==> src/rtl/bnn_layer_seq.sv <==
// Time-multiplexed binary neural-network layer.
// Holds one IN_W-bit weight and one CNT_W-bit threshold per neuron. These are
// loaded over a narrow beat stream. Neurons are evaluated one per cycle with
// XNOR-popcount-threshold, and the activation vector is returned over a
// valid/ready output.
//
// Handshake rule, used by every port pair here: a transfer happens on a rising
// edge where valid && ready are both high. ready never depends on valid. A
// producer keeps its payload stable while valid is high and not yet accepted.
module bnn_layer_seq #(
    parameter int IN_W        = 8,
    parameter int NUM_NEURONS = 8,
    parameter int LOAD_W      = 4,
    parameter int CNT_W       = $clog2(IN_W + 1),
    parameter int BEATS       = (IN_W + CNT_W + LOAD_W - 1) / LOAD_W
) (
    input  logic                   clk,
    input  logic                   reset,
    input  logic                   load_valid,
    input  logic [LOAD_W-1:0]      load_data,
    output logic                   load_ready,
    output logic                   load_done,
    input  logic                   in_valid,
    input  logic [IN_W-1:0]        in_data,
    output logic                   in_ready,
    output logic                   out_valid,
    output logic [NUM_NEURONS-1:0] out_data,
    input  logic                   out_ready,
    output logic                   busy,
    output logic [1:0]             state_dbg
);

    localparam int BC_W  = (BEATS > 1) ? $clog2(BEATS) : 1;
    localparam int PTR_W = (NUM_NEURONS > 1) ? $clog2(NUM_NEURONS) : 1;
    localparam int REC_W = BEATS * LOAD_W;

    typedef enum logic [1:0] {
        S_IDLE = 2'd0,
        S_EVAL = 2'd1,
        S_OUT  = 2'd2
    } state_t;

    state_t             state;
    logic [IN_W-1:0]    weight_mem [NUM_NEURONS];
    logic [CNT_W-1:0]   thr_mem    [NUM_NEURONS];
    logic [BC_W-1:0]    beat_cnt;
    logic [PTR_W-1:0]   ld_ptr;
    logic [REC_W-1:0]   rec_buf;
    logic [REC_W-1:0]   full_rec;
    logic [IN_W-1:0]    x_reg;
    logic [PTR_W-1:0]   idx;
    logic [IN_W-1:0]    xn;
    logic [CNT_W-1:0]   pc;
    logic               fire;
    logic               load_fire;
    logic               in_fire;
    logic               last_beat;
    logic               last_neuron;
    logic               load_in_progress;

    // Ready/status flags decode only the state register and load counters.
    always_comb begin
        load_in_progress = (beat_cnt != '0) || (ld_ptr != '0);
        load_ready       = (state == S_IDLE);
        in_ready         = (state == S_IDLE) && !load_in_progress;
        out_valid        = (state == S_OUT);
        busy             = (state == S_EVAL) || (state == S_OUT);
        state_dbg        = state;
        load_fire        = load_valid && load_ready;
        in_fire          = in_valid && in_ready;
        last_beat        = (beat_cnt == BC_W'(BEATS - 1));
        last_neuron      = (ld_ptr == PTR_W'(NUM_NEURONS - 1));
    end

    // Merge the incoming beat into the partially collected record.
    always_comb begin
        full_rec = rec_buf;
        for (int b = 0; b < BEATS; b++) begin
            if (beat_cnt == BC_W'(b)) begin
                full_rec[b*LOAD_W +: LOAD_W] = load_data;
            end
        end
    end

    // Collect load beats. On the final beat of a record, write the neuron
    // storage and advance the pointer.
    always_ff @(posedge clk or posedge reset) begin
        if (reset) begin
            beat_cnt  <= '0;
            ld_ptr    <= '0;
            rec_buf   <= '0;
            load_done <= 1'b0;
            for (int n = 0; n < NUM_NEURONS; n++) begin
                weight_mem[n] <= '0;
                thr_mem[n]    <= '0;
            end
        end else begin
            load_done <= load_fire && last_beat && last_neuron;
            if (load_fire) begin
                if (last_beat) begin
                    beat_cnt           <= '0;
                    rec_buf            <= '0;
                    weight_mem[ld_ptr] <= full_rec[IN_W-1:0];
                    thr_mem[ld_ptr]    <= full_rec[IN_W +: CNT_W];
                    ld_ptr             <= last_neuron ? '0 : ld_ptr + 1'b1;
                end else begin
                    beat_cnt <= beat_cnt + 1'b1;
                    rec_buf  <= full_rec;
                end
            end
        end
    end

    // XNOR-popcount of the latched input against the current neuron's weight.
    // The popcount is compared unsigned at CNT_W bits. A threshold of 0
    // therefore always fires, and one above IN_W never fires.
    always_comb begin
        xn = ~(x_reg ^ weight_mem[idx]);
        pc = '0;
        for (int i = 0; i < IN_W; i++) begin
            pc = pc + CNT_W'(xn[i]);
        end
        fire = (pc >= thr_mem[idx]);
    end

    // Control FSM: accept an input, sweep the neurons, hold the result until taken.
    always_ff @(posedge clk or posedge reset) begin
        if (reset) begin
            state    <= S_IDLE;
            x_reg    <= '0;
            idx      <= '0;
            out_data <= '0;
        end else begin
            case (state)
                S_IDLE: begin
                    if (in_fire) begin
                        x_reg <= in_data;
                        idx   <= '0;
                        state <= S_EVAL;
                    end
                end
                S_EVAL: begin
                    out_data[idx] <= fire;
                    if (idx == PTR_W'(NUM_NEURONS - 1)) begin
                        idx   <= '0;
                        state <= S_OUT;
                    end else begin
                        idx <= idx + 1'b1;
                    end
                end
                S_OUT: begin
                    if (out_ready) begin
                        state <= S_IDLE;
                    end
                end
                default: state <= S_IDLE;
            endcase
        end
    end

endmodule

==> config.mk <==
export PLATFORM = ihp-sg13g2
export DESIGN_NAME = bnn_layer_seq
export DESIGN_NICKNAME = d
export VERILOG_FILES = /design/src/rtl/bnn_layer_seq.sv
export SDC_FILE = /design/constraint.sdc
export NUM_CORES = 1
export LEC_CHECK = 0
export BUFFER_PORTS_ARGS = -buffer_cell sg13g2_buf_2
export CAP_MARGIN = 25
export CELL_PAD_IN_SITES_DETAIL_PLACEMENT = 1
export CELL_PAD_IN_SITES_GLOBAL_PLACEMENT = 2
export CORE_MARGIN = 20
export CORE_UTILIZATION = 43
export CTS_CLUSTER_SIZE = 7
export DETAILED_ROUTE_END_ITERATION = 6
export PLACE_DENSITY_LB_ADDON = 0.1
export SLEW_MARGIN = 20
export SYNTH_ARGS = -nofsm -noshare
export SYNTH_HDL_FRONTEND = slang
export SYNTH_SLANG_ARGS = --single-unit
==> constraint.sdc <==
create_clock -name clk -period 3.6 [get_ports clk]
set_input_delay 0 -clock clk [delete_from_list [all_inputs] [get_ports clk]]
set_output_delay 0 -clock clk [all_outputs]
set_load 0.03 [all_outputs]
==> ihp-sg13g2_excerpts/config.mk <==
# From ihp-sg13g2/config.mk (excerpt)
# The design's config.mk overrides what is set with ?=.
export DONT_USE_CELLS += \
sg13g2_lgcp_1 \
sg13g2_sighold \
sg13g2_slgcp_1 \
sg13g2_dfrbp_2
export IO_PLACER_V ?= Metal2
export IO_PLACER_H ?= Metal3
export MIN_ROUTING_LAYER    ?= Metal2
export MAX_ROUTING_LAYER    ?= Metal5
==> ihp-sg13g2_excerpts/tech.lef <==
# From ihp-sg13g2/lef/sg13g2_tech.lef (excerpt)
LAYER Metal2
  TYPE ROUTING ;
  DIRECTION VERTICAL ;
  PITCH 0.48 ;
  WIDTH 0.20 ;
END Metal2
LAYER Metal3
  TYPE ROUTING ;
  DIRECTION HORIZONTAL ;
  PITCH 0.42 ;
  WIDTH 0.20 ;
END Metal3
LAYER Metal4
  TYPE ROUTING ;
  DIRECTION VERTICAL ;
  PITCH 0.48 ;
  WIDTH 0.20 ;
END Metal4
LAYER Metal5
  TYPE ROUTING ;
  DIRECTION HORIZONTAL ;
  PITCH 0.42 ;
  WIDTH 0.20 ;
END Metal5
# From ihp-sg13g2/lef/sg13g2_stdcell.lef (excerpt)
SITE CoreSite
  CLASS CORE ;
  SIZE 0.48 BY 3.78 ;
END CoreSite
==> ihp-sg13g2_excerpts/setRC.tcl <==
# From ihp-sg13g2/setRC.tcl (excerpt)
# Resistance in kohm and capacitance in pF, per um of wire. Final timing uses extracted values instead.
set_layer_rc -layer Metal2 -resistance 2.53519E-03 -capacitance 1.69121E-04
set_layer_rc -layer Metal3 -resistance 1.54329E-03 -capacitance 1.82832E-04
set_layer_rc -layer Metal4 -resistance 6.31424E-04 -capacitance 1.66454E-04
set_layer_rc -layer Metal5 -resistance 6.84051E-04 -capacitance 8.57431E-05
set_wire_rc -signal -resistance 2.07259E-03 -capacitance 1.73072E-04
set_wire_rc -clock -resistance 2.48603E-03 -capacitance 1.44812E-04
==> ihp-sg13g2_excerpts/cells.lib <==
/* Excerpt of the cell library that the flow read, with its values unchanged. Cells: for some kinds
   of gate, the type with the most instances after synthesis of run 1. Some cells of the worst setup
   path after synthesis of run 1 are included. Some of that path's arcs have their delay table, in
   full. Of an arc's conditions, only those that set its delay on the path are kept. Further tables
   are examples, with their first few index points only. Other cells, attributes and tables are
   omitted. */
/* ihp-sg13g2/lib/sg13g2_stdcell_typ_1p20V_25C.lib */
library (sg13g2_stdcell_typ_1p20V_25C) {
  delay_model : table_lookup;
  capacitive_load_unit (1,pf);
  leakage_power_unit : "1pW";
  time_unit : "1ns";
  voltage_unit : "1V";
  nom_temperature : 25;
  nom_voltage : 1.2;
  operating_conditions (sg13g2_stdcell_typ_1p20V_25C) {
    process : 1;
    temperature : 25;
    voltage : 1.2;
  }
  lu_table_template (TIMING_DELAY_7x7ds1) {
    variable_1 : input_net_transition;
    variable_2 : total_output_net_capacitance;
  }
  power_lut_template (passive_POWER_7x1ds1) {
    variable_1 : input_transition_time;
  }
  cell (sg13g2_a21o_1) {
    area : 12.7008;
    pin (X) {
      direction : "output";
      function : "((A1*A2)+B1)";
      timing () {
        related_pin : "B1";
        timing_sense : positive_unate;
        timing_type : combinational;
        when : "(A1 * !A2)";
        cell_rise (TIMING_DELAY_7x7ds1) {
          index_1 ("0.0186, 0.0966, 0.174, 0.3294, 0.6408, 1.263, 2.5074");
          index_2 ("0.001, 0.0234, 0.039, 0.0648, 0.108, 0.18, 0.3");
          values ( \
            "0.0528939, 0.119182, 0.162454, 0.234033, 0.353477, 0.552233, 0.883901", \
            "0.0869486, 0.154797, 0.198204, 0.269648, 0.389098, 0.588219, 0.919637", \
            "0.1082, 0.178382, 0.221807, 0.293328, 0.412742, 0.611809, 0.94361", \
            "0.137853, 0.21279, 0.256154, 0.327663, 0.447181, 0.64617, 0.977618", \
            "0.178423, 0.263195, 0.306937, 0.377996, 0.497731, 0.696729, 1.02797", \
            "0.22932, 0.331993, 0.376173, 0.446838, 0.56613, 0.765371, 1.09687", \
            "0.294517, 0.42102, 0.470715, 0.5439, 0.663556, 0.86313, 1.19448" \
          );
        }
      }
    }
    pin (A1) {
      direction : "input";
      capacitance : 0.00271758;
    }
    pin (A2) {
      direction : "input";
      capacitance : 0.00280734;
    }
    pin (B1) {
      direction : "input";
      capacitance : 0.00263163;
    }
  }
  cell (sg13g2_a21oi_1) {
    area : 9.072;
    cell_leakage_power : 114.477;
    pin (Y) {
      direction : "output";
      function : "!((A1*A2)+B1)";
    }
    pin (A1) {
      direction : "input";
      capacitance : 0.00301392;
    }
    pin (A2) {
      direction : "input";
      capacitance : 0.00304949;
    }
    pin (B1) {
      direction : "input";
      capacitance : 0.00287829;
    }
  }
  cell (sg13g2_dfrbpq_1) {
    area : 48.9888;
    cell_leakage_power : 510.516;
    pin (Q) {
      direction : "output";
      function : "IQ";
    }
    pin (CLK) {
      direction : "input";
      capacitance : 0.00276968;
      internal_power () {
        rise_power (passive_POWER_7x1ds1) {
          index_1 ("0.0186, 0.0966, 0.174");
          values ( \
            "0.0110468, 0.0106605, 0.0106869" \
          );
        }
      }
    }
    pin (D) {
      direction : "input";
      capacitance : 0.00141962;
    }
    pin (RESET_B) {
      direction : "input";
      capacitance : 0.00508666;
    }
    ff (IQ,IQN) {
      clear : "RESET_B'";
      clocked_on : "CLK";
      next_state : "D";
    }
  }
  cell (sg13g2_mux4_1) {
    area : 38.1024;
    pin (X) {
      direction : "output";
      function : "(A0*(!S0*!S1))+(A1*(S0*!S1))+(A2*(!S0*S1))+(A3*(S0*S1))";
      timing () {
        related_pin : "A3";
        timing_sense : positive_unate;
        timing_type : combinational;
        cell_fall (TIMING_DELAY_7x7ds1) {
          index_1 ("0.0186, 0.0966, 0.174, 0.3294, 0.6408, 1.263, 2.5074");
          index_2 ("0.001, 0.0234, 0.039, 0.0648, 0.108, 0.18, 0.3");
          values ( \
            "0.171646, 0.252591, 0.292632, 0.35304, 0.450289, 0.609899, 0.875172", \
            "0.202228, 0.283032, 0.323331, 0.383775, 0.480932, 0.640871, 0.905893", \
            "0.227146, 0.308496, 0.348614, 0.409296, 0.506531, 0.666243, 0.931639", \
            "0.267934, 0.351823, 0.392339, 0.453465, 0.551104, 0.710953, 0.976282", \
            "0.329568, 0.418673, 0.460433, 0.522594, 0.620875, 0.781179, 1.04643", \
            "0.412592, 0.512076, 0.556659, 0.621203, 0.719968, 0.880527, 1.14614", \
            "0.519973, 0.63789, 0.687234, 0.755539, 0.857572, 1.0203, 1.2863" \
          );
        }
      }
    }
    pin (A0) {
      direction : "input";
      capacitance : 0.0027824;
    }
    pin (A1) {
      direction : "input";
      capacitance : 0.00275974;
    }
    pin (A2) {
      direction : "input";
      capacitance : 0.00278105;
    }
    pin (A3) {
      direction : "input";
      capacitance : 0.00284281;
    }
    pin (S0) {
      direction : "input";
      capacitance : 0.00824878;
    }
    pin (S1) {
      direction : "input";
      capacitance : 0.00501805;
    }
  }
  cell (sg13g2_nand2_1) {
    area : 7.2576;
    cell_leakage_power : 81.2456;
    pin (Y) {
      direction : "output";
      function : "!(A*B)";
    }
    pin (A) {
      direction : "input";
      capacitance : 0.00288593;
    }
    pin (B) {
      direction : "input";
      capacitance : 0.00297812;
    }
  }
  cell (sg13g2_nor2_1) {
    area : 7.2576;
    cell_leakage_power : 82.9235;
    pin (Y) {
      direction : "output";
      function : "!(A+B)";
    }
    pin (A) {
      direction : "input";
      capacitance : 0.00304068;
    }
    pin (B) {
      direction : "input";
      capacitance : 0.00291906;
    }
  }
  cell (sg13g2_o21ai_1) {
    area : 9.072;
    cell_leakage_power : 126.64;
    pin (Y) {
      direction : "output";
      function : "!((A1+A2)*B1)";
    }
    pin (A1) {
      direction : "input";
      capacitance : 0.00337155;
    }
    pin (A2) {
      direction : "input";
      capacitance : 0.0033406;
    }
    pin (B1) {
      direction : "input";
      capacitance : 0.00320963;
    }
  }
  cell (sg13g2_xor2_1) {
    area : 14.5152;
    pin (X) {
      direction : "output";
      function : "(A^B)";
      timing () {
        related_pin : "A";
        timing_sense : positive_unate;
        timing_type : combinational;
        when : "!B";
        cell_rise (TIMING_DELAY_7x7ds1) {
          index_1 ("0.0186, 0.0966, 0.174, 0.3294, 0.6408, 1.263, 2.5074");
          index_2 ("0.001, 0.0234, 0.039, 0.0648, 0.108, 0.18, 0.3");
          values ( \
            "0.0718354, 0.20564, 0.296091, 0.445045, 0.694123, 1.10901, 1.8009", \
            "0.108702, 0.241829, 0.332504, 0.481608, 0.731002, 1.14627, 1.83807", \
            "0.133612, 0.266107, 0.356604, 0.505868, 0.755481, 1.17018, 1.86198", \
            "0.170334, 0.302101, 0.392365, 0.541445, 0.790967, 1.2063, 1.8977", \
            "0.222817, 0.356297, 0.446345, 0.594935, 0.844276, 1.25952, 1.95092", \
            "0.293503, 0.432867, 0.521934, 0.669898, 0.91868, 1.33356, 2.0253", \
            "0.387629, 0.541088, 0.629822, 0.776436, 1.02483, 1.43892, 2.13028" \
          );
        }
      }
    }
    pin (A) {
      direction : "input";
      capacitance : 0.00574527;
    }
    pin (B) {
      direction : "input";
      capacitance : 0.00513561;
    }
  }
}
Yosys cells after proc, flatten, opt, wreduce, memory -nomap -nowiden --
Cells that the tools add are included.
Storage, ports and cells: register bits after elaboration 135, bits of input ports 17, output and inout port bits 15, logic and storage cells 100
Operators by class: add/subtract/negate cells 10, $lt $le $gt $ge 6, equality and inequality tests 9, multiplexer cells 28, bitwise logic cells 4, reduce and logical (&&, ||, !) cells 19
Operator list (count):
- 64-bit bitwise mux | 1
- 32-bit bitwise mux | 1
- 8-bit binary-select mux with 3-bit select | 1
- 8-bit demux with 3-bit select | 1
- 4-bit two-way mux | 6
- 8-bit two-way mux | 3
- 4-bit by 1-bit adder with 4-bit output | 4
- 4-bit binary-select mux with 3-bit select | 1
- 4-bit demux with 3-bit select | 1
- 12-bit two-way mux | 1
- 3-bit two-way mux | 3
- 8-bit bitwise mux | 1
- 4-bit >= comparator (second input constant) | 2
- 2-bit two-way mux | 4
- 3-bit inverter with 4-bit output | 2
- 8-bit inverter | 1
- 8-bit XOR | 1
- 1-bit logical AND | 7
- 3-bit by 1-bit adder with 3-bit output (second input constant) | 2
- 3-bit equality test (second input constant) | 2
- 2-bit by 1-bit != test with 1-bit output (second input constant) | 3
- 2-bit one-hot mux with 3 select lines | 1
- 3-bit one-hot mux with 2 select lines | 1
- 2-bit AND reduction | 3
- other kinds (18) | 23

Longest topological paths before layout --
Gate-level depths: netlist of run 1.
depth after elaboration 15, gate-level depth with buffers 18, gate-level depth less buffers 12

Worst setup path before layout of run 1 --
OpenSTA, ideal clock, no wires.
path kind register to register, start reg idx[2], end reg out_data[0], library setup time 0.126 ns, arrival 2.201 ns, required time 3.474 ns, setup slack 1.272 ns, cell stages (with the launch flop) 17, period minus slack after synthesis 2.328 ns, cells stage by stage dfrbpq_1 -> buf_16 -> buf_16 -> mux2_1 -> mux4_1 -> xor2_1 -> xor2_1 -> a21o_1 -> buf_2 -> and2_1 -> mux2_1 -> or3_1 -> buf_4 -> a221oi_1 -> nand4_1 -> a21oi_2 -> o21ai_1
Between the ends: word-level cells in the longest chain between the ends 15, elaborated cells between the ends (all ways) 23
RTL lines:
- start: declaration | line 51 | logic [PTR_W-1:0] idx;
- start signal: assignment | line 148 | idx <= idx + 1'b1;
- 3-bit inverter with 4-bit output (not written as such) | line 118, 123
- 8-bit binary-select mux with 3-bit select | line 118 | xn = ~(x_reg ^ weight_mem[idx]);
- 8-bit two-way mux (not written as such) (2 in a row) | line 118
- 8-bit XOR | line 118
- 8-bit inverter | line 118
- 1-bit by 1-bit adder with 2-bit output | line 121 | pc = pc + CNT_W'(xn[i]);
- 2-bit by 1-bit adder with 3-bit output | line 121
- 3-bit by 1-bit adder with 4-bit output | line 121
- 4-bit by 1-bit adder with 4-bit output (4 in a row) | line 121
- 4-bit >= comparator | line 123 | fire = (pc >= thr_mem[idx]);
- 8-bit bitwise mux * | line 143 | out_data[idx] <= fire;
- end signal: indexed assignment | line 143
- end: declaration | line 27 | output logic [NUM_NEURONS-1:0] out_data,
Mark *: on every way between the ends. The rest lies on a longest branch, timed or not. The select of a mux whose other input is x is not followed. A chain may end at the register's enable or synchronous reset.

Final worst setup path of run 1 --
Ends and elaborated chain as after synthesis.

Use of the excerpt's cells after synthesis of run 1 --
Instances and area:
- dfrbpq_1 | count 135, area 6613.5 µm²
- o21ai_1 | count 93, area 843.7 µm²
- nand2_1 | count 93, area 675.0 µm²
- a21oi_1 | count 56, area 508.0 µm²
- nor2_1 | count 54, area 391.9 µm²
- mux4_1 | count 16, area 609.6 µm²
- a21o_1 | count 8, area 101.6 µm²
- xor2_1 | count 6, area 87.1 µm²
- types not in the excerpt (25) | count 205, area 2382.2 µm²
- all cells | count 666, area 12212.7 µm²

Cell delays on the worst setup path before layout of run 1 --
OpenSTA, ideal clock, no wires.
Start of the path: path kind register to register, clock arrival at the launching flip-flop 0.0000 ns
Arcs:
- dfrbpq_1 | timing arc CLK -> Q, edges rise -> rise, slew at the input 0.0000 ns, fanout 1, output load 0.0173 pF, arc delay 0.1948 ns
- buf_16 | timing arc A -> X, edges rise -> rise, slew at the input 0.0798 ns, fanout 8, output load 0.0506 pF, arc delay 0.0955 ns
- buf_16 | timing arc A -> X, edges rise -> rise, slew at the input 0.0292 ns, fanout 10, output load 0.0482 pF, arc delay 0.0704 ns
- mux2_1 | timing arc S -> X, edges rise -> fall, slew at the input 0.0264 ns, fanout 1, output load 0.0028 pF, arc delay 0.1472 ns
- mux4_1 | timing arc A3 -> X, edges fall -> fall, slew at the input 0.0348 ns, fanout 1, output load 0.0050 pF, arc delay 0.1927 ns
- xor2_1 | timing arc B -> X, edges fall -> rise, slew at the input 0.0448 ns, fanout 4, output load 0.0150 pF, arc delay 0.1434 ns
- xor2_1 | timing arc A -> X, edges rise -> rise, slew at the input 0.1515 ns, fanout 2, output load 0.0058 pF, arc delay 0.1548 ns
- a21o_1 | timing arc B1 -> X, edges rise -> rise, slew at the input 0.0859 ns, fanout 1, output load 0.0027 pF, arc delay 0.0873 ns
- buf_2 | timing arc A -> X, edges rise -> rise, slew at the input 0.0279 ns, fanout 5, output load 0.0145 pF, arc delay 0.0812 ns
- and2_1 | timing arc B -> X, edges rise -> rise, slew at the input 0.0415 ns, fanout 1, output load 0.0051 pF, arc delay 0.0926 ns
- mux2_1 | timing arc S -> X, edges rise -> fall, slew at the input 0.0365 ns, fanout 2, output load 0.0055 pF, arc delay 0.1595 ns
- or3_1 | timing arc B -> X, edges fall -> fall, slew at the input 0.0423 ns, fanout 1, output load 0.0036 pF, arc delay 0.1452 ns
- buf_4 | timing arc A -> X, edges fall -> fall, slew at the input 0.0363 ns, fanout 6, output load 0.0181 pF, arc delay 0.0828 ns
- a221oi_1 | timing arc B2 -> Y, edges fall -> rise, slew at the input 0.0294 ns, fanout 2, output load 0.0063 pF, arc delay 0.1584 ns
- nand4_1 | timing arc C -> Y, edges rise -> fall, slew at the input 0.1475 ns, fanout 1, output load 0.0055 pF, arc delay 0.1543 ns
- a21oi_2 | timing arc B1 -> Y, edges fall -> rise, slew at the input 0.1067 ns, fanout 8, output load 0.0277 pF, arc delay 0.1548 ns
- o21ai_1 | timing arc A1 -> Y, edges rise -> fall, slew at the input 0.1472 ns, fanout 1, output load 0.0014 pF, arc delay 0.0863 ns
At the end point: arrival 2.2014 ns, required time 3.4737 ns, setup slack 1.2722 ns

==> metrics.csv, run 1 <==
stage,metric,value,unit
pwr,vdd_ir_drop_max,9.95,mV
floorplanning,start_util,0.447,
floorplanning,boundaryPins,32,
yosys,synth_area_leaders,"dfrbpq_1 (54%), o21ai_1 (6.9%), mux2_1 (5.6%), nand2_1 (5.5%), mux4_1 (5.0%)",
yosys,ys_ff_latch,135,
final_layout,fin_cells,791,
yosys,yosysTopAreaCell,dfrbpq_1,
yosys,synth_common_cells,"dfrbpq_1 (135), nand2_1 (93), o21ai_1 (93), a21oi_1 (56), nor2_1 (54)",
setup_path,critPathMaxFanout,8,
outcome,violations,fanout limit,
timing,rsz0062_at_grt,false,
clocking,cts.sinks,135,
final_layout,area_delta_synth_final,17.4,%
outcome,status,finished with violations,
timing,slew_headroom,0.777,
route,routed_wl,24200,µm
yosys,synth_area,12200,µm²
global_routing,grt_max_degree,17,
timing,drv_fanout,1,
clocking,insertion_delay,370,ps
final_layout,largest_reg_flops,64,
timing,setup_tns,0,ps
floorplanning,die_w,209,µm
timing,slew_violations,0,
floorplanning,nWellTaps,0,
global_routing,grt_pass1_vias,5699,
clocking,cts.repair.resized,0,
yosys,syn_area_per_cell,18.3,µm²
placed_design,gp_congestion,0.473,
final_layout,final_util,0.525,
route,wl_per_cell,30.6,µm
route,via_count,5257,
yosys,synthFlopType,dfrbpq_1,
floorplanning,die_height,209,µm
floorplanning,die-area,43500,µm²
setup_path,crit_type,reg2reg,
clocking,cts_made_buffers,49,
placed_design,numPortBuffers,31,
yosys,yosysUniqueCellTypes,33,
route,dr.pass1.iters,4,
timing,min_period,3010,ps
final_layout,final_area,14300,µm²
yosys,syn_nets,683,
clocking,ctsHtreeMaxLevel,5,
final_layout,largest_registers,"weight_mem (64), thr_mem (32), rec_buf (12)",
global_routing,antenna_found_initial,0,
final_layout,antenna_cells,0,
yosys,syn_inst,666,
min_path,worstHoldPathType,in2reg,
global_routing,grt-ovfl-total,0,
placed_design,dp.cells,719,
clocking,cts_setup_buffers,0,
yosys,post-synth-top-count-cell,dfrbpq_1,
timing,skew,12.6,ps
setup_path,cp-start-kind,flip-flop,
route,first_iter_violations,146,
setup_path,worstPathRequired,3840,ps
final_layout,drive_above_1_share,0.106,
timing,finalSetupViolations,0,
final_layout,layout.nets,803,
timing,clock.fmax,332,MHz
yosys,synth_top_area_frac,0.542,
route,ant_nets,0,
timing,worst_pin_slew,560,ps
clocking,cts_tree,built,
placed_design,placed_cell_area,12500,µm²
clocking,cts_hold_buf,16,
route,via_per_inst,6.65,
placed_design,dpl.hpwl,18300,µm
timing,period_share,0.837,
route,drc,0,
clocking,clk_pin_slew_worst_paths,30,ps
clocking,cts-root-buf,buf_8,
global_routing,grt.total_usage,0.0769,
floorplanning,rows,43,
pwr,leakagePower,0.843,µW
yosys,yosys_warnings,1,
yosys,ys_seq_area_frac,0.542,
run,drv_cap,0,
final_layout,top_register,weight_mem,
pwr,power_density,477,nW/µm²
timing,hold_violations,0,
global_routing,grt_pass1_wl,38200,µm
clocking,cts_buffer_depth,3,
floorplanning,core_area,27300,µm²
setup_path,cp_data_arrival_time,3260,ps
setup_path,cp-end-kind,flip-flop,
==> layout by cell type, fill, tap and decap left out, types with 17 or more instances in the layout <==
cell type	instances
a21oi_1	56
buf_1	70
buf_2	33
buf_8	33
dfrbpq_1	135
mux2_1	38
nand2_1	93
nand3_1	17
nor2_1	54
o21ai_1	93
==> metal layers <==
metal / routed length [µm] / share of wire / track usage
Metal5: 0 / 0 / 0
Metal4: 180 / 0.0074 / 0.000103
Metal3: 11100 / 0.46 / 0.128
Metal2: 13000 / 0.54 / 0.185
==> worst paths after layout <==
check,startpoint,to,slack (ps),depth (start not counted)
setup / recovery,idx[2],out_data[0],590,13
hold / removal,out_ready,state_dbg[1],170,3
setup reg to reg,idx[2],out_data[0],590,13
hold reg to reg,rec_buf[10],rec_buf[10],280,1
max in group asynchronous,reset,x_reg[0],2090,8
min in group asynchronous,reset,ld_ptr[1],350,3
==> power by group <==
part | total [µW] | switching [µW] | internal [µW]
Sequential | 2770 | 177 | 2590
Clock | 1870 | 547 | 1320
Combinational | 2200 | 1220 | 985
==> critical path: stages (launching register included) <==
cell and delay (ps):
dfrbpq_1 270, buf_1 250, mux2_1 220, mux4_1 210, xor2_1 200, xor2_1 180
nand3_1 210, a21o_1 200, and3_1 100, or3_1 220, a221oi_1 210, nand4_1 400
nand4_1 140, o21ai_1 70
==> cells by family (layout without fill, tap and decap cells) <==
family	count (synthesis)	after routing	synth area share
compound gates	164	164	0.127
xor+xnor	16	16	0.0190
buf+inv	59	184	0.0435
flops	135	135	0.542
mux	54	54	0.106
simple gates	238	238	0.163
==> final cells by class <==
cell class	count	area, µm²
Clock inverter	7	38.1
Timing Repair Buffer	119	1070
Multi-Input combinational cell	472	5070
Sequential cell	135	6610
Fill cell	1722	13000
Inverter	9	49.0
Clock buffer	49	1500
==> through the flow <==
stage	hold WS [ps]	setup WS, ps	total power, µW
after floorplan	81.9	1090	4560
after global placement	150	683	4930
after detailed placement	171	624	4990
after CTS	141	597	6880
after global routing	147	314	7200
final	169	586	6840
Power figures use the tool's default switching activity.
==> inputs of run 2 (changes only) <==
Settings changed: ABC_AREA set to 1, CORE_UTILIZATION 43 to 36.
Clock period 3.6 ns to 2.6 ns, I/O delays scaled along.
==> run 2 against run 1 <==
The run still ends with fanout limit unresolved. Global-route usage decreased by 0.16 points. Highest routed layer is now Metal5. First-iteration DRC count up 65%. Count of clock-buffer cells in the layout unchanged. Hold slack worse by 160 ps. Total power is 56% higher. Combinational power grew 78%. Critical path type unchanged.
==> metrics.csv, run 2 <==
stage,metric,value,unit,change
floorplanning,core_area,32100,µm²,+18%
placed_design,post-place-ws,-56.7,ps,-681 ps
yosys,synth_area_leaders,"dfrbpq_1 (56%), a21oi_1 (7.8%), nor2_1 (6.9%), nand2_1 (6.2%), o21ai_1 (5.5%)",,
clocking,clk_pin_slew_worst_paths,30,ps,about the same
route,ant_nets,0,,unchanged
pwr,power_density,736,nW/µm²,+54%
yosys,synthFlopType,dfrbpq_1,,
clocking,insertion_delay,370,ps,about the same
clocking,ctsHtreeMaxLevel,5,,unchanged
timing,hold_violations,0,,unchanged
setup_path,cp_data_arrival_time,2770,ps,-490 ps
timing,min_period,2520,ps,-493 ps
yosys,syn_area_per_cell,15.4,µm²,-16%
final_layout,final_common_cell,dfrbpq_1,,
global_routing,grt_busiest_layer,Metal2,,
timing,period_share,0.970,,+0.132
yosys,yosysUniqueCellTypes,29,,-12%
timing,timing.final.ws_setup,78.8,ps,-507 ps
clocking,cts_buffer_depth,3,,unchanged
floorplanning,boundaryPins,32,,unchanged
floorplanning,start_util,0.368,,-0.0788
floorplanning,nWellTaps,0,,unchanged
yosys,ys_seq_area_frac,0.558,,+0.0169
timing,clock.fmax,397,MHz,+20%
setup_path,reg2reg_depth,25,,+12
global_routing,metal3_usage,0.127,,-0.000920
clocking,cts_made_buffers,49,,unchanged
route,wl_per_cell,29.2,µm,-4.5%
global_routing,metal2_usage,0.179,,-0.00615
final_layout,area_delta_synth_final,22.6,%,
clocking,cts.sinks,135,,unchanged
setup_path,cp-start-kind,flip-flop,,
global_routing,grt.total_usage,0.0752,,-0.00165
timing,worst_pin_slew,589,ps,+29.0 ps
route,via_per_inst,6.14,,-7.6%
yosys,synth_common_cells,"dfrbpq_1 (135), nor2_1 (113), a21oi_1 (102), nand2_1 (101), o21ai_1 (72)",,
global_routing,antenna_found_initial,0,,unchanged
clocking,cts_tree,built,,
global_routing,grt_pass1_vias,6253,,+9.7%
final_layout,top_register,weight_mem,,
pwr,internal-power,7150,µW,+46%
clocking,cts-root-buf,buf_8,,
floorplanning,rows,47,,+9.3%
setup_path,worstPathRequired,2850,ps,-990 ps
yosys,post-synth-top-count-cell,dfrbpq_1,,
yosys,synth_area,11800,µm²,-3.0%
timing,rsz0062_at_grt,true,,
yosys,syn_inst,767,,+15%
timing,slew_headroom,0.765,,-0.0116
final_layout,drive_above_1_share,0.147,,+0.0405
pwr,power,10700,µW,+56%
placed_design,gp_congestion,0.467,,-1.2%
pwr,vdd_ir_drop_max,16.0,mV,+61%
yosys,synth_top_area_frac,0.558,,+0.0169
route,via_count,5734,,+9.1%
placed_design,placed_cell_area,12400,µm²,-1.0%
pwr,leakagePower,1.11,µW,+32%
pwr,p_sw,3530,µW,+82%
final_layout,final_area,14500,µm²,+1.3%
setup_path,critPathMaxStageDelay,230,ps,-170 ps
yosys,yosys_warnings,1,,unchanged
global_routing,grt-ovfl-total,0,,unchanged
outcome,violations,fanout limit,,
run,drv_cap,0,,unchanged
setup_path,crit_type,reg2reg,,
setup_path,crit_top_cell,nand3_1,,
final_layout,largest_reg_flops,64,,unchanged
route,drc,0,,unchanged
timing,finalSetupViolations,0,,unchanged
outcome,status,finished with violations,,
timing,skew,5.44,ps,-7.15 ps
pwr,combPwrFrac,0.366,,+0.044
floorplanning,die_height,221,µm,+6.2%
route,first_iter_violations,241,,+65%
yosys,yosysTopAreaCell,dfrbpq_1,,
pwr,swShare,0.331,,+0.0471
setup_path,slowest_stage,dfrbpq_2,,
timing,slew_violations,0,,unchanged
final_layout,antenna_cells,0,,unchanged
placed_design,dpl.hpwl,20300,µm,+11%
setup_path,cp-end-kind,flip-flop,,
final_layout,layout.nets,946,,+18%
global_routing,grt_pass1_wl,42000,µm,+10%
global_routing,grt_max_degree,17,,unchanged
route,routed_wl,27300,µm,+13%
placed_design,numPortBuffers,31,,unchanged
floorplanning,die_w,221,µm,+6.2%
final_layout,n_fill_cell,2223,,+29%
pwr,seq_power_share,0.391,,-0.014
final_layout,largest_registers,"weight_mem (64), thr_mem (32), rec_buf (12)",,
global_routing,use_metal4,0,,-0.000103
timing,drv_fanout,1,,unchanged
yosys,syn_nets,784,,+15%
min_path,worstHoldPathType,in2async,,
route,dr.pass1.iters,4,,unchanged
yosys,ys_ff_latch,135,,unchanged
setup_path,critPathMaxFanout,8,,unchanged
final_layout,layout_common_cells,"dfrbpq_1 (133), nor2_1 (109), a21oi_1 (102)",,
floorplanning,die-area,49000,µm²,+13%
pwr,p_clk_frac,0.243,,-0.030
[run 2: path summary, 6_finish.rpt]
check                                 from             end  slack (ps)
worst max-delay path                idx[1]     out_data[3]          80
worst min-delay path                 reset   weight_mem[6]           8
worst max register to register      idx[1]     out_data[3]          80
worst min register to register  rec_buf[8]      rec_buf[8]         270
max in group asynchronous            reset  weight_mem[40]        1810
min in group clk                load_valid       ld_ptr[1]          20
[run 2: per-stage QoR]
step	util	instances	hold WS (ps)	TNS [ps]
2_1_floorplan	-	767	81.9	0
3_3_place_gp	0.386	838	154	0
3_5_place_dp	0.386	838	154	-331
4_1_cts	0.443	915	9.13	0
5_1_grt	0.452	934	21.5	-950
6_report	0.452	934	7.75	0
[run 2: final cells by class]
cell class,instances,area [µm²],share of cell area
clock inverter,7,38.1,0.00262
clock buffer,49,1500,0.104
sequential,135,6620,0.456
timing repair buffer,156,1420,0.0981
inverter,72,405,0.0279
multi-input combinational,515,4530,0.312
[run 2: cells by family after synthesis]
family | Yosys count | synth area share
AND/OR/NAND/NOR | 303 | 0.203
AO/OA/AOI/OAI | 200 | 0.159
flip-flops | 135 | 0.558
buffers and inverters | 117 | 0.0651
XOR/XNOR | 11 | 0.0135
multiplexers | 1 | 0.00153
[run 2: worst max-delay path, delay by kind of cell, from the launching register on]
family / cells / cell delay, ps
flip-flops: 1 / 230
buffers and inverters: 5 / 510
AND/OR/NAND/NOR: 20 / 1660
[run 2: what timing repair did]
item | 4_1_cts | 5_1_grt
resized for setup | 1 | 34
hold endpoints to repair | 14 | 0
gates cloned | 0 | 0
pin swaps | 4 | 28
hold buffers | 15 | 0
setup endpoints to repair | 8 | 8
setup buffers | 6 | 21
[run 2: power by group through the flow]
stage,clock (µW),sequential (µW),combinational (µW)
after floorplan,0,4140,2440
after global placement,0,4200,3270
after detailed placement,0,4200,3380
after CTS,2620,4190,3500
after global routing,2730,4240,4420
final,2600,4180,3910
[run 2: metal layers]
metal / wire, µm / vias to the layer above
Metal5: 12 / -
Metal4: 289 / 2
Metal3: 12800 / 49
Metal2: 14200 / 2711
Metal1: - / 2972
==> inputs of run 3 (changes only) <==
--- a/config.mk
+++ b/config.mk
@@ -7,3 +7,2 @@
 export LEC_CHECK = 0
-export ABC_AREA = 1
 export BUFFER_PORTS_ARGS = -buffer_cell sg13g2_buf_2
@@ -13,3 +12,4 @@
 export CORE_MARGIN = 20
-export CORE_UTILIZATION = 36
+export CORE_UTILIZATION = 39
+export CTS_BUF_LIST = sg13g2_buf_8
 export CTS_CLUSTER_SIZE = 7
--- a/constraint.sdc
+++ b/constraint.sdc
@@ -3,2 +3,2 @@
 set_output_delay 0 -clock clk [all_outputs]
-set_load 0.03 [all_outputs]
+set_load 0.02 [all_outputs]
==> run 3 against run 2 <==
The run still ends with fanout limit unresolved. Clock skew increased by 4.2 ps. Cell count decreased by 12%. Count of clock-buffer cells in the layout unchanged. Sequential power decreased by 8.1%. Worst setup slack improved by 99 ps. Critical path depth decreased by 10. Total power decreased by 14%.
==> metrics.csv, run 3 (same netlist as run 1, synthesis figures left out) <==
stage,metric,value,unit,change
outcome,status,finished with violations,,
outcome,violations,fanout limit,,
timing,skew,9.60,ps,+4.16 ps
floorplanning,die-area,47100,µm²,-4.0%
timing,slew_headroom,0.808,,+0.0432
clocking,cts_buffer_depth,3,,unchanged
clocking,cts_made_buffers,49,,unchanged
setup_path,path_cells,buf_8 > mux2_1 > mux4_1 > xor2_1 > xor2_1 > nand3_1 > buf_4 > nand3_1 > a221oi_1 > nor2_2 > a221oi_1 > nand4_1 > buf_2 > nand3_1 > o21ai_1,,
pwr,p_sw,2690,µW,-24%
timing,hold_violations,0,,unchanged
placed_design,placed_cell_area,12800,µm²,+2.8%
clocking,clk_pin_slew_worst_paths,20,ps,about the same
final_layout,final_common_cell,dfrbpq_1,,
setup_path,worstPathRequired,2770,ps,-80 ps
floorplanning,nWellTaps,0,,unchanged
pwr,internal-power,6540,µW,-8.5%
pwr,vdd_ir_drop_max,12.2,mV,-24%
setup_path,crit_top_cell,nand3_1,,
floorplanning,core_area,30700,µm²,-4.5%
final_layout,ff_latch_area,6620,µm²,unchanged
route,drc,0,,unchanged
final_layout,final_area,14300,µm²,-1.4%
timing,finalSetupViolations,0,,unchanged
setup_path,critPathMaxStageDelay,240,ps,about the same
floorplanning,boundaryPins,32,,unchanged
pwr,leakagePower,1.05,µW,-5.5%
min_path,worstHoldPathType,in2reg,,
pwr,combPwrFrac,0.360,,-0.006
clocking,cts.sinks,135,,unchanged
timing,drv_fanout,1,,unchanged
floorplanning,start_util,0.398,,+0.0292
global_routing,grt_max_degree,17,,unchanged
floorplanning,die_height,217,µm,-2.0%
route,wl_per_cell,30.1,µm,+3.1%
timing,rsz0062_at_grt,true,,
global_routing,grt_pass1_wl,39700,µm,-5.4%
final_layout,largest_reg_flops,64,,unchanged
floorplanning,rows,46,,-2.1%
route,routed_wl,24800,µm,-9.0%
final_layout,antenna_cells,0,,unchanged
route,via_per_inst,6.56,,+6.8%
setup_path,critPathMaxFanout,8,,unchanged
setup_path,cp-start-kind,flip-flop,,
floorplanning,die_w,217,µm,-2.0%
clocking,cts_tree,built,,
setup_path,cp-end-kind,flip-flop,,
final_layout,multiInputGateArea,5080,µm²,+12%
setup_path,slowest_stage,mux4_1,,
timing,worst_pin_slew,480,ps,-108 ps
route,dr.pass1.iters,4,,unchanged
route,first_iter_violations,190,,-21%
final_layout,n_fill_cell,1994,,-10%
clocking,ctsHtreeMaxLevel,5,,unchanged
placed_design,dpl.hpwl,18600,µm,-8.6%
timing,slew_violations,0,,unchanged
timing,setup_tns,0,ps,unchanged
final_layout,top_register,weight_mem,,
final_layout,area_delta_synth_final,17.2,%,
global_routing,antenna_found_initial,0,,unchanged
global_routing,grt.total_usage,0.0726,,-0.00268
placed_design,numPortBuffers,31,,unchanged
placed_design,gp_congestion,0.506,,+8.3%
final_layout,drive_above_1_share,0.124,,-0.0229
final_layout,layout.nets,836,,-12%
global_routing,grt-ovfl-total,0,,unchanged
route,via_count,5402,,-5.8%
final_layout,largest_registers,"weight_mem (64), thr_mem (32), rec_buf (12)",,
run,drv_cap,0,,unchanged
final_layout,layout_common_cells,"dfrbpq_1 (133), o21ai_1 (93), buf_1 (93)",,
pwr,p_clk_frac,0.225,,-0.018
timing,clock.fmax,413,MHz,+4.1%
pwr,seq_power_share,0.415,,+0.024
setup_path,cp_data_arrival_time,2590,ps,-180 ps
route,ant_nets,0,,unchanged
timing,period_share,0.932,,-0.0380
timing,min_period,2420,ps,-98.7 ps
pwr,power_density,646,nW/µm²,-12%
clocking,insertion_delay,300,ps,-70 ps
pwr,swShare,0.292,,-0.0389
clocking,cts-root-buf,buf_8,,
global_routing,grt_pass1_vias,5935,,-5.1%
setup_path,crit_type,reg2reg,,
## run 3: cell types whose count changed in the layout (fill, tap and decap cells not counted), moves of 17 or more
cell / delta
a21oi_1: -46
nor2_1: -56
nand3_1: -25
o21ai_1: +21
inv_1: -58
a22oi_1: -17
nand2_2: -25
mux2_1: +37
## run 3: metal layers
| metal | track usage | up-vias | routed length [µm] |
|---|---|---|---|
| Metal3 | 0.119 | 37 | 11400 |
| Metal4 | 0 | 0 | 283 |
| Metal5 | 0 | - | 0 |
| Metal2 | 0.177 | 2610 | 13100 |
| Metal1 | - | 2755 | - |
## run 3: stage by stage
step	utilization	total power [µW]	hold slack, ps	worst slack, ps	instances
floorplan	-	6280	81.9	86.3	666
global placement	0.415	6920	141	24.0	742
detailed placement	0.415	7010	146	-12.3	742
CTS	0.462	9160	50.6	25.2	813
global route	0.466	9790	102	-60.0	824
finish	0.466	9240	74.3	178	824
## run 3: what timing repair did
action / in CTS / in global routing
endpoints found under the setup margin: 8 / 8
gates resized for setup: 4 / 10
setup buffers: 1 / 11
pin swaps: 1 / 18
hold buffers: 14 / 0
hold endpoints to repair: 16 / 0
cloned: 0 / 0
## run 3: power groups by stage
stage          clock [µW]  sequential, µW  combinational (µW)
3_5_place_dp            0            3860                3150
3_3_place_gp            0            3850                3070
4_1_cts              2110            3840                3210
5_1_grt              2220            3890                3680
6_report             2080            3840                3320
2_1_floorplan           0            3800                2470
## run 3: critical path, delay by kind of cell, from the launching register on
family / cells / cell delay (ps)
mux: 2 / 410
compound gates: 3 / 490
xor+xnor: 2 / 260
flops: 1 / 210
buf+inv: 3 / 360
simple gates: 5 / 550
## run 3: cell type report
type,instances,area share
Sequential cell,135,0.462
Clock inverter,7,0.00266
Timing Repair Buffer,152,0.0958
Clock buffer,49,0.0808
Inverter,9,0.00342
Multi-Input combinational cell,472,0.355
## run 3: final timing paths
path / from / endpoint / slack, ps / cells past startpoint
max reg2reg: idx[2] / out_data[6] / 180 / 15
min: load_valid / ld_ptr[1] / 70 / 5
min in group asynchronous: reset / weight_mem[51] / 80 / 2
min reg2reg: rec_buf[10] / rec_buf[10] / 280 / 1
max in group asynchronous: reset / thr_mem[25] / 1720 / 5
max: idx[2] / out_data[6] / 180 / 15
